==> src/rtl/novelty_pkg.sv <==
// Shared types and constants for the novelty accelerator report path.
// Holds the record layout, frame constants, FSM encoding and the frame byte mux.
package novelty_pkg;
  localparam logic [7:0] SYNC_BYTE = 8'hA5;
  localparam int FRAME_LEN = 7;
  localparam int ADDR_W    = 4;
  localparam int ENERGY_W  = 16;
  localparam int WEIGHT_W  = 8;

  typedef enum logic [2:0] {IDLE, LOAD, START, DATA, STOP} tx_state_t;

  typedef struct packed {
    logic                novel;
    logic [ADDR_W-1:0]   addr;
    logic [ENERGY_W-1:0] energy;
    logic [WEIGHT_W-1:0] weight;
  } rec_t;

  localparam int REC_W = $bits(rec_t);

  // Byte idx of the frame for record r; the last byte is the XOR of bytes 1..5.
  function automatic logic [7:0] frame_byte(input rec_t r, input logic [7:0] seq,
                                            input logic [2:0] idx);
    logic [7:0] hdr;
    logic [7:0] res;
    hdr = {r.novel, 3'b000, r.addr};
    case (idx)
      3'd0:    res = SYNC_BYTE;
      3'd1:    res = hdr;
      3'd2:    res = r.energy[15:8];
      3'd3:    res = r.energy[7:0];
      3'd4:    res = r.weight;
      3'd5:    res = seq;
      default: res = hdr ^ r.energy[15:8] ^ r.energy[7:0] ^ r.weight ^ seq;
    endcase
    return res;
  endfunction
endpackage

==> src/rtl/report_fifo.sv <==
// Synchronous record FIFO with full/empty flags; push and pop may share a cycle.
// Pointers carry one extra wrap bit so full and empty are distinguishable.
module report_fifo #(
  parameter int WIDTH = 8,
  parameter int DEPTH = 4
) (
  input  logic             clk,
  input  logic             reset,
  input  logic             push,
  input  logic [WIDTH-1:0] wdata,
  input  logic             pop,
  output logic [WIDTH-1:0] rdata,
  output logic             full,
  output logic             empty
);
  localparam int AW = $clog2(DEPTH);

  logic [WIDTH-1:0] mem [DEPTH];
  logic [AW:0]      wr_ptr, rd_ptr;
  logic             do_push, do_pop;

  assign do_push = push & ~full;
  assign do_pop  = pop & ~empty;
  assign empty   = (wr_ptr == rd_ptr);
  assign full    = (wr_ptr[AW] != rd_ptr[AW]) && (wr_ptr[AW-1:0] == rd_ptr[AW-1:0]);
  assign rdata   = mem[rd_ptr[AW-1:0]];

  always_ff @(posedge clk or posedge reset) begin
    if (reset) begin
      wr_ptr <= '0;
      rd_ptr <= '0;
    end else begin
      if (do_push) wr_ptr <= wr_ptr + 1'b1;
      if (do_pop)  rd_ptr <= rd_ptr + 1'b1;
    end
  end

  always_ff @(posedge clk) begin
    if (do_push) mem[wr_ptr[AW-1:0]] <= wdata;
  end
endmodule

==> src/rtl/novelty_report_tx.sv <==
// Host-bound return path: buffers inference results and sends each as a
// 7-byte framed packet (sync, header, energy, weight, seq, checksum) over 8N1 UART.
module novelty_report_tx
  import novelty_pkg::*;
#(
  parameter int CLK_FREQ   = 27000000,
  parameter int BAUD       = 115200,
  parameter int FIFO_DEPTH = 4
) (
  input  logic                clk,
  input  logic                reset,
  input  logic                rec_valid,
  output logic                rec_ready,
  input  logic [ADDR_W-1:0]   rec_addr,
  input  logic [ENERGY_W-1:0] rec_energy,
  input  logic [WEIGHT_W-1:0] rec_weight,
  input  logic                rec_novel,
  output logic                tx,
  output logic                busy
);
  localparam int WAIT = CLK_FREQ / BAUD;
  localparam int TW   = (WAIT > 1) ? $clog2(WAIT) : 1;

  tx_state_t       state;
  logic [TW-1:0]   timer;
  logic [2:0]      bit_idx;
  logic [2:0]      byte_idx;
  logic [7:0]      seq;
  rec_t            frame;
  rec_t            head;
  rec_t            in_rec;
  logic            full, empty, push, pop, bit_end;
  logic [7:0]      cur_byte;

  assign in_rec    = '{novel: rec_novel, addr: rec_addr, energy: rec_energy, weight: rec_weight};
  assign rec_ready = ~full;
  assign push      = rec_valid & ~full;
  assign pop       = (state == LOAD);
  assign busy      = (state != IDLE) || !empty;
  assign bit_end   = (timer == TW'(WAIT - 1));
  assign cur_byte  = frame_byte(frame, seq, byte_idx);

  report_fifo #(.WIDTH(REC_W), .DEPTH(FIFO_DEPTH)) u_fifo (
    .clk   (clk),
    .reset (reset),
    .push  (push),
    .wdata (in_rec),
    .pop   (pop),
    .rdata (head),
    .full  (full),
    .empty (empty)
  );

  // tx is registered and set on each state transition, so every line bit
  // lasts exactly WAIT cycles from the edge that entered its state.
  always_ff @(posedge clk or posedge reset) begin
    if (reset) begin
      state    <= IDLE;
      tx       <= 1'b1;
      timer    <= '0;
      bit_idx  <= '0;
      byte_idx <= '0;
      seq      <= '0;
      frame    <= '0;
    end else begin
      case (state)
        IDLE: begin
          tx <= 1'b1;
          if (!empty) state <= LOAD;
        end
        LOAD: begin
          frame    <= head;
          byte_idx <= '0;
          bit_idx  <= '0;
          timer    <= '0;
          tx       <= 1'b0;
          state    <= START;
        end
        START: begin
          if (bit_end) begin
            timer   <= '0;
            bit_idx <= '0;
            tx      <= cur_byte[0];
            state   <= DATA;
          end else begin
            timer <= timer + 1'b1;
          end
        end
        DATA: begin
          if (bit_end) begin
            timer <= '0;
            if (bit_idx == 3'd7) begin
              tx    <= 1'b1;
              state <= STOP;
            end else begin
              bit_idx <= bit_idx + 3'd1;
              tx      <= cur_byte[bit_idx + 3'd1];
            end
          end else begin
            timer <= timer + 1'b1;
          end
        end
        STOP: begin
          if (bit_end) begin
            timer <= '0;
            if (byte_idx != 3'(FRAME_LEN - 1)) begin
              byte_idx <= byte_idx + 3'd1;
              tx       <= 1'b0;
              state    <= START;
            end else begin
              // Frame complete: next frame follows directly if a record is waiting.
              seq   <= seq + 8'd1;
              state <= empty ? IDLE : LOAD;
            end
          end else begin
            timer <= timer + 1'b1;
          end
        end
        default: state <= IDLE;
      endcase
    end
  end
endmodule
==> config.mk <==
export PLATFORM = asap7
export DESIGN_NAME = novelty_report_tx
export DESIGN_NICKNAME = d
export VERILOG_FILES = /design/src/rtl/novelty_pkg.sv /design/src/rtl/report_fifo.sv /design/src/rtl/novelty_report_tx.sv
export SDC_FILE = /design/constraint.sdc
export NUM_CORES = 1
export LEC_CHECK = 0
export BUFFER_PORTS_ARGS = -buffer_cell BUFx2_ASAP7_75t_R
export CAP_MARGIN = 20
export CORE_ASPECT_RATIO = 1.2
export CORE_UTILIZATION = 50
export CORNER = TC
export DETAILED_ROUTE_END_ITERATION = 10
export PLACE_DENSITY = 0.69
export SKIP_CTS_REPAIR_TIMING = 1
export SYNTH_ARGS = -nofsm -noshare
export SYNTH_HDL_FRONTEND = slang
export SYNTH_SLANG_ARGS = --single-unit
==> constraint.sdc <==
# times in ps, capacitances in fF
create_clock -name clk -period 840 [get_ports clk]
set_input_delay 84 -clock clk [delete_from_list [all_inputs] [get_ports clk]]
set_output_delay 84 -clock clk [all_outputs]
set_load 2 [all_outputs]
# Word level (Yosys, flattened, before mapping)
# Memory sizes are Yosys's and may differ from the RTL's. A register that Yosys moved wholly into a read port is not among the register bits.
# Index checks and enable logic that the tools add are counted.
[totals]
input_bits = 32
elab_cells = 92
mem_bits_rw = 116
ff_bits = 32
n_memories = 1
[mem_list]
columns = ["memory", "words", "word_bits", "read_ports", "rd_clocked_by_memory_dff", "wr", "line_no", "text"]
rows = [
  ["u_fifo.mem", 4, 29, 1, 1, 1, "report_fifo.sv:18", "logic [WIDTH-1:0] mem [DEPTH];"],
]
[op_classes]
eq_ne = 22
n_mux = 28
n_bitwise = 10
n_lt_le_gt_ge = 1
reduce_logical = 16
addsub = 6
[ops]
columns = ["cell", "count"]
rows = [
  ["one-hot mux 8 bit (6 select lines)", 1],
  ["XOR 8 bit", 4],
  ["two-way mux 3 bit", 10],
  ["adder 8 x 1 -> 8 bit, second input constant", 2],
  ["one-hot mux 8 bit (2 select lines)", 1],
  ["one-hot mux 3 bit (5 select lines)", 1],
  ["!= test 2 bit, second input constant", 7],
  ["adder 3 x 1 -> 3 bit, second input constant", 4],
  ["== test 3 x 2 -> 1 bit, second input constant", 4],
  ["== test 3 bit, second input constant", 4],
  ["AND reduction 5 bit", 2],
  ["two-way mux 1 bit", 9],
  ["one-hot mux 3 bit (3 select lines)", 1],
  ["== test 8 bit, second input constant", 1],
  ["two-way mux 8 bit", 1],
  ["== test 3 x 1 -> 1 bit, second input constant", 2],
  ["zero test 3 bit", 2],
  ["one-hot mux 3 bit (2 select lines)", 1],
  ["AND reduction 3 bit", 2],
  ["nonzero test 3 bit", 2],
  ["one-hot mux 1 bit (5 select lines)", 1],
  ["nonzero test 5 bit", 1],
  ["less-than comparator 3 x 4 -> 1 bit, second input constant", 1],
  ["AND reduction 4 bit", 1],
  ["13 further kinds", 18],
]

# Depth between registers and ports, before layout
# Gate-level depths: netlist of run 1.
[depth]
word_depth = 10
mapped_depth = 10

# Cells and area by module
# From an unflattened synthesis of run 1, not the netlist that was laid out.
[unflattened]
cells_unflattened = 1034
hier_area_um2 = 134.078
[modules_own_cells]
columns = ["mod", "n_inst", "area_per_inst_um2", "cells_each"]
rows = [
  ["report_fifo", 1, 82.873, 676],
  ["novelty_report_tx", 1, 51.205, 358],
]

# Least setup slack after synthesis of run 1
# Ideal clock, no wire load.
[synth_path]
path_type = "reg-to-reg"
from = "register timer[0]"
to = "register seq[7]"
n_path_buf = 0
path_stages_with_launch = 7
slack_ps = 480.6
arrival_time_ps = 340.5
path_cell_list = "DFFASRHQNx1 > OR4x1 > OR5x1 > OR3x1 > OR5x1 > OR4x1 > XOR2x2"
[synth_between]
elab_chain_len = 2
[synth_lines]
columns = ["element", "line_no", "text"]
rows = [
  ["from (decl)", "novelty_report_tx.sv:25", "logic [TW-1:0] timer;"],
  ["from (signal assigned)", "novelty_report_tx.sv:86", "timer <= timer + 1'b1;"],
  ["from (signal assigned)", "novelty_report_tx.sv:100", "timer <= timer + 1'b1;"],
  ["from (signal assigned)", "novelty_report_tx.sv:116", "timer <= timer + 1'b1;"],
  ["== test 8 bit", "novelty_report_tx.sv:40", "assign bit_end = (timer == TW'(WAIT - 1));"],
  ["AND reduction 3 bit (no source line)", "n/a", ""],
  ["to (signal assigned)", "novelty_report_tx.sv:112", "seq <= seq + 8'd1;"],
  ["to (decl)", "novelty_report_tx.sv:28", "logic [7:0] seq;"],
]
# Every way passes these cells.
# A chain may end at the register's enable or synchronous reset.

# Worst setup path in the final report of run 1
[layout_path]
from = "register u_fifo.rd_ptr[0]"
to = "memory u_fifo.mem[2][11] in the netlist's numbering"
[layout_between]
elab_chain_len = 7
[layout_lines]
columns = ["element", "line_no", "text"]
rows = [
  ["from (decl)", "report_fifo.sv:19", "logic [AW:0] wr_ptr, rd_ptr;"],
  ["from (signal assigned)", "report_fifo.sv:34", "if (do_pop) rd_ptr <= rd_ptr + 1'b1;"],
  ["== test 2 bit *", "report_fifo.sv:25", "assign full = (wr_ptr[AW] != rd_ptr[AW]) && (wr_ptr[AW-1:0] == rd_ptr[AW-1:0]);"],
  ["logical AND 1 bit *", "report_fifo.sv:25", ""],
  ["inverter 1 bit *", "report_fifo.sv:22, novelty_report_tx.sv:37", ""],
  ["bitwise AND 1 bit", "novelty_report_tx.sv:37", "assign push = rec_valid & ~full;"],
  ["bitwise AND 1 bit *", "report_fifo.sv:22", "assign do_push = push & ~full;"],
  ["two-way mux 1 bit *", "report_fifo.sv:39", "if (do_push) mem[wr_ptr[AW-1:0]] <= wdata;"],
  ["two-way mux 1 bit (not written as such) *", "report_fifo.sv:39", ""],
  ["to (decl)", "report_fifo.sv:18", ""],
]
# Mark *: on every way between the ends. The rest lies on a longest branch, timed or not.

==> flow_summary.toml, run 1 <==
[timing]
fmax_mhz = 1860
tns_ps = 0
layout_setup_ws_ps = 301
setup_viol = 0
whs_ps = 19.2
drv_slew = 0
period_needed_ps = 539
fin_skew_ps = 9.67
rsz0062_at_grt = "no"
fin_crit_sh_pct = 64.1
relSlewSlack_pct = 22.8
max_slew.worst_pin.slew_ps = 247
hold_viol_final = 0

[yosys]
synth_cells = 950
async_flop_share_pct = 34.5
syn_area_um2 = 128
ys_seq_area_share_pct = 44.6
synthFlopType = "DFFHQNx1"
syn_area_per_cell_um2 = 0.134
synth.distinct_cells = 30
synth_warnings = 1
synth-seq-cells = 177

[detailed_routing]
drc = 0
dr.pass1.iters = 4
wl_m4_um = 114
wl_m2_um = 913
detail_route.wl_per_cell_um = 1.91
drt_iter0_markers = 186
wl_m3_um = 1110
ant_nets = 0
wl_um = 2190
viasPerCell = 6.90
num_vias = 7916

[global_route]
grt_use_total_pct = 8.38
grt_pass1_vias = 7227
top_usage_layer = "M2"
grt_max_degree = 64
use_m4_pct = 1.81
grtUsagem2_pct = 19.6
gr-total-overflow = 0
grt_pass1_wl_um = 3560
use_m3_pct = 16.9

[setup_path]
worstSetupPathType = "reg -> reg"
cpPeakStageDelay_ps = 146
worst_setup_path_start_kind = "flop"
critPathArrivalTime_ps = 619
regToRegEndpoint = "u_fifo.mem[2][11]"
critical_path.max_fanout = 36
r2r-start = "u_fifo.rd_ptr[0]"
crit_required_ps = 920
critPathLaunch = "u_fifo.rd_ptr[0]"
crit_chain = "XNOR2x2, NAND2x1, OR2x2, AND2x2, AND3x1, BUFx3, NOR2x1, AO21x1"
slowest_stage = "DFFASRHQNx1"
setup.worst_path.end_class = "flop"
r2r_setup_slack_ps = 301
r2r_cells = 8

[floorplanning]
dieWidth_um = 16.6
dieArea_um2 = 324
coreArea_um2 = 251
die_h_um = 19.5
start_util_pct = 50.9
ios = 35
num_rows = 64

[clock_tree]
cts_buffers = 17
cts_buffer_depth = 2
cts-root-buf = "BUFx4"
clkSlewWorstSetupHoldPaths_ps = 18
clkSinkCount = 177
clock_latency_ps = 89
cts_tree = "done"
htree_levels = 4

[cells_and_area]
num-fill-cells = 1329
fin_util_pct = 54.7
drive_gt1_share_pct = 24.9
design_area_um2 = 137
antenna_cells = 0
nets = 1040
areaGrowthSynthToFinish_pct = 7.44

[min_path]
hold_path.class = "in -> reg"
whs_path_depth = 2
hold_path_startpoint = "rec_energy[1]"
whs_endpoint = "u_fifo.mem[2][9]"

[placed_design]
place_ws_ps = 306
placed_area_um2 = 133
port_buffers = 34
place_hpwl_um = 1470
place.gp.congestion = 0.568

[job]
drv_cap = 0

[power_and_ir_drop]
vdd_drop_max_v = 0.00187
p_leak_nw = 116
p_per_area_mw_per_mm2 = 6710

[outcome]
status = "completed"
## worst max-delay path, delay by kind of cell (launching register included)
kind | cells | cell delay, ps
simple gates | 5 | 191
compound gates | 1 | 25
flops | 1 | 145
xor+xnor | 1 | 62
buf+inv | 1 | 83
## cell usage after synthesis (all sizes together), types with 2 or more instances
cell type  count  area [µm²]
AND2          46        4.02
AND3          18        1.57
AND4           2       0.204
AO21         168        14.7
AO221          2       0.292
AO32           3       0.350
AOI21         34        3.97
AOI22          2       0.292
BUF           64        4.84
DFFASRHQN     61        23.1
DFFHQN       116        33.8
INV           81        3.54
NAND2         48        4.20
NOR2         125        10.9
OA21           8       0.816
OA211         66        7.70
OAI21          5       0.583
OR2           11       0.962
OR3           25        2.19
OR4           11        1.12
OR5            3       0.350
XNOR2         33        5.29
XOR2          12        1.92
## routing by layer
metal	up-vias	share of wire [%]
M2	4365	42
M1	3224	-
M3	280	51
M4	47	5.2
M6	0	0
M5	0	2.5
M7	-	0
## worst max path at each step
stage,to,cells past startpoint
floorplan,seq[7],6
global placement,u_fifo.mem[2][14],7
detailed placement,u_fifo.mem[2][14],8
CTS,u_fifo.mem[2][11],8
global route,u_fifo.mem[2][17],8
finish,u_fifo.mem[2][11],8
## final cells by class
type                            count  area, µm²  area share [%]
Tap cell                          128       3.73            2.72
Clock buffer                       23       4.02            2.93
Tie cell                           61       2.67            1.94
Multi-Input combinational cell    627       62.4            45.4
Timing Repair Buffer               43       3.27            2.38
Sequential cell                   177       56.9            41.5
Clock inverter                      8      0.685           0.499
Inverter                           81       3.56            2.59
## where the power goes
| group | internal, mW | total, mW | leakage, nW | switching (mW) |
|---|---|---|---|---|
| Sequential | 0.389 | 0.452 | 37.8 | 0.0629 |
| Combinational | 0.154 | 0.276 | 71.3 | 0.122 |
| Clock | 0.101 | 0.192 | 6.61 | 0.0918 |
## layout by cell type (no fill, tap or decap), types with 8 or more instances in the layout
cell type    instances
AND2x2              46
AND3x1              18
AO21x1             168
AOI21x1             34
BUFx10              17
BUFx2               37
BUFx3                9
DFFASRHQNx1         61
DFFHQNx1           116
INVx1               80
NAND2x1             48
NOR2x1             125
OA211x2             66
OA21x2               8
OR2x2               11
OR3x1               25
OR4x1               11
TIEHIx1             61
XNOR2x2             33
XOR2x2              12
## flip-flops by register name, summed over array words and instances (netlist names)
name / cells
u_fifo.wr_ptr: 3
tx: 1
byte_idx: 3
state: 3
bit_idx: 3
timer: 8
u_fifo.mem: 116
seq: 8
u_fifo.rd_ptr: 3
frame: 29
## through the flow
step | total power, mW | instances
2_1_floorplan | 0.716 | 1010
3_3_place_gp | 0.733 | 1117
3_5_place_dp | 0.735 | 1117
4_1_cts | 0.925 | 1148
5_1_grt | 0.952 | 1148
6_report | 0.921 | 1148
## cells by family (layout without fill, tap and decap cells)
logic type,Yosys count,count (layout),synth area share [%]
AOI/OAI and AO/OA,291,291,22.9
xor gates and xnor gates,45,45,5.65
buffers and inverters,145,155,6.56
DFF,177,177,44.6
other,1,61,0.0342
and+or+nand+nor,291,291,20.2
No activity file was read; power rests on OpenSTA's default activity.
==> run 2: changes to the inputs <==
--- a/config.mk
+++ b/config.mk
@@ -11,7 +11,7 @@
 export CORE_UTILIZATION = 50
 export CORNER = TC
 export DETAILED_ROUTE_END_ITERATION = 10
-export PLACE_DENSITY = 0.69
+export PLACE_DENSITY = 0.71
 export SKIP_CTS_REPAIR_TIMING = 1
 export SYNTH_ARGS = -nofsm -noshare
 export SYNTH_HDL_FRONTEND = slang
==> constraint.sdc (replaced) <==
# times in ps, capacitances in fF
create_clock -name clk -period 440 [get_ports clk]
set_input_delay 44 -clock clk [delete_from_list [all_inputs] [get_ports clk]]
set_output_delay 44 -clock clk [all_outputs]
set_load 2 [all_outputs]
==> flow_summary.toml, run 2 (synthesis results as in run 1) <==
[cells_and_area]
multi_input_area_um2 = 62.4
ff_latch_area_um2 = 56.9
nets = 1114
final_common_cell = "AO21x1"
fin_util_pct = 57.3
drive_gt1_share_pct = 30.0
num-fill-cells = 1326
antenna_cells = 0
largest_register_ffs = 116
areaGrowthSynthToFinish_pct = 12.6
layout_common_cells = "168 x AO21x1, 125 x NOR2x1, 116 x DFFHQNx1"

[power_and_ir_drop]
p_leak_nw = 125
vdd_drop_max_v = 0.00398
p_per_area_mw_per_mm2 = 12600

[detailed_routing]
num_vias = 8307
detail_route.wl_per_cell_um = 1.81
ant_nets = 0
drt_iter0_markers = 162
routed.top_layer = "M5"
wl_m2_um = 928
wl_um = 2220
viasPerCell = 6.79
wl_m3_um = 1140
dr.pass1.iters = 2
drc = 0
wl_m4_um = 111

[clock_tree]
cts_buffers = 17
cts-root-buf = "BUFx4"
cts_tree = "done"
htree_levels = 4
cts_buffer_depth = 2
clkSlewWorstSetupHoldPaths_ps = 18
clkSinkCount = 177
clock_latency_ps = 87

[floorplanning]
num_rows = 64
dieArea_um2 = 324
dieWidth_um = 16.6
die_h_um = 19.5
start_util_pct = 50.9
coreArea_um2 = 251
ios = 35

[timing]
period_needed_ps = 381
rsz0062_at_grt = "no"
drv_slew = 0
hold_viol_final = 0
setup_viol = 0
relSlewSlack_pct = 14.4
tns_ps = 0
fmax_mhz = 2630
fin_crit_sh_pct = 86.6
max_slew.worst_pin.slew_ps = 274
fin_skew_ps = 6.76

[placed_design]
place.gp.congestion = 0.563
port_buffers = 34
place_hpwl_um = 1480

[setup_path]
worst_setup_path_start_kind = "flop"
r2r-start = "byte_idx[1]"
worstSetupPathType = "reg -> reg"
setup.worst_path.end_class = "flop"
crit_top_cell = "OA211x2"
cpPeakStageDelay_ps = 101
critical_path.max_fanout = 13
crit_chain = "INVx1, OR3x1, OA211x2, OA211x2, AO221x1, AO31x2, AOI22x1"
slowest_stage = "DFFASRHQNx1"
critPathLaunch = "byte_idx[1]"
critPathArrivalTime_ps = 446
crit_required_ps = 505

[global_route]
gr-total-overflow = 0
grt_pass1_vias = 7517
grt_use_total_pct = 8.36
grt_max_degree = 90
grt_pass1_wl_um = 3600

[outcome]
status = "completed"

[job]
drv_cap = 0

[min_path]
hold_path_startpoint = "rec_valid"
hold_path.class = "in -> reg"
-- run 2: cell types whose count changed in the layout (fill, tap and decap cells not counted), sizes merged --
cell / before / now
INV: 89 / 90
BUF: 66 / 140
-- run 2: area by class of cell --
class	count	area share, %
repair buffers	117	6.44
clock buffers	23	3.15
well taps	128	2.59
multi-input cells	627	43.3
flip-flops and latches	177	39.6
inverters	81	2.47
clock inverters	9	0.567
tie cells	61	1.85
-- run 2: where the power goes --
part / switching (mW) / internal, mW
clock: 0.181 / 0.222
combinational: 0.238 / 0.309
sequential: 0.117 / 0.743
-- run 2: per-stage QoR --
stage	power (mW)	cells	hold slack [ps]	area [µm²]	worst slack (ps)
CTS	1.81	1163	-19.6	140	63.0
detailed placement	1.41	1131	60.9	134	63.6
global placement	1.41	1131	59.4	134	70.2
floorplan	1.37	1010	52.2	130	80.6
global route	1.87	1223	1.11	144	51.8
finish	1.81	1223	7.30	144	59.1
-- run 2: worst max-delay path, delay by kind of cell (launching register included) --
family | cells | cell delay (ps)
AOI/OAI and AO/OA | 5 | 141
buffers and inverters | 1 | 63
DFF | 1 | 101
and+or+nand+nor | 1 | 52
-- run 2: worst paths after layout --
check	to	slack [ps]	cells after the start
max in group asynchronous	frame[25]	311	4
hold / removal	u_fifo.wr_ptr[1]	7	3
setup / recovery	tx	59	7
hold reg to reg	tx	61	1
min in group asynchronous	byte_idx[2]	10	3
setup reg to reg	tx	59	7
-- run 2: per-layer routing --
layer  GRT usage, %  vias to the layer above
M1                -                     3373
M2             19.5                     4610
M3             17.2                      288
M4             2.00                       36
M5             1.89                        0
M6                0                        0
M7                0                        -
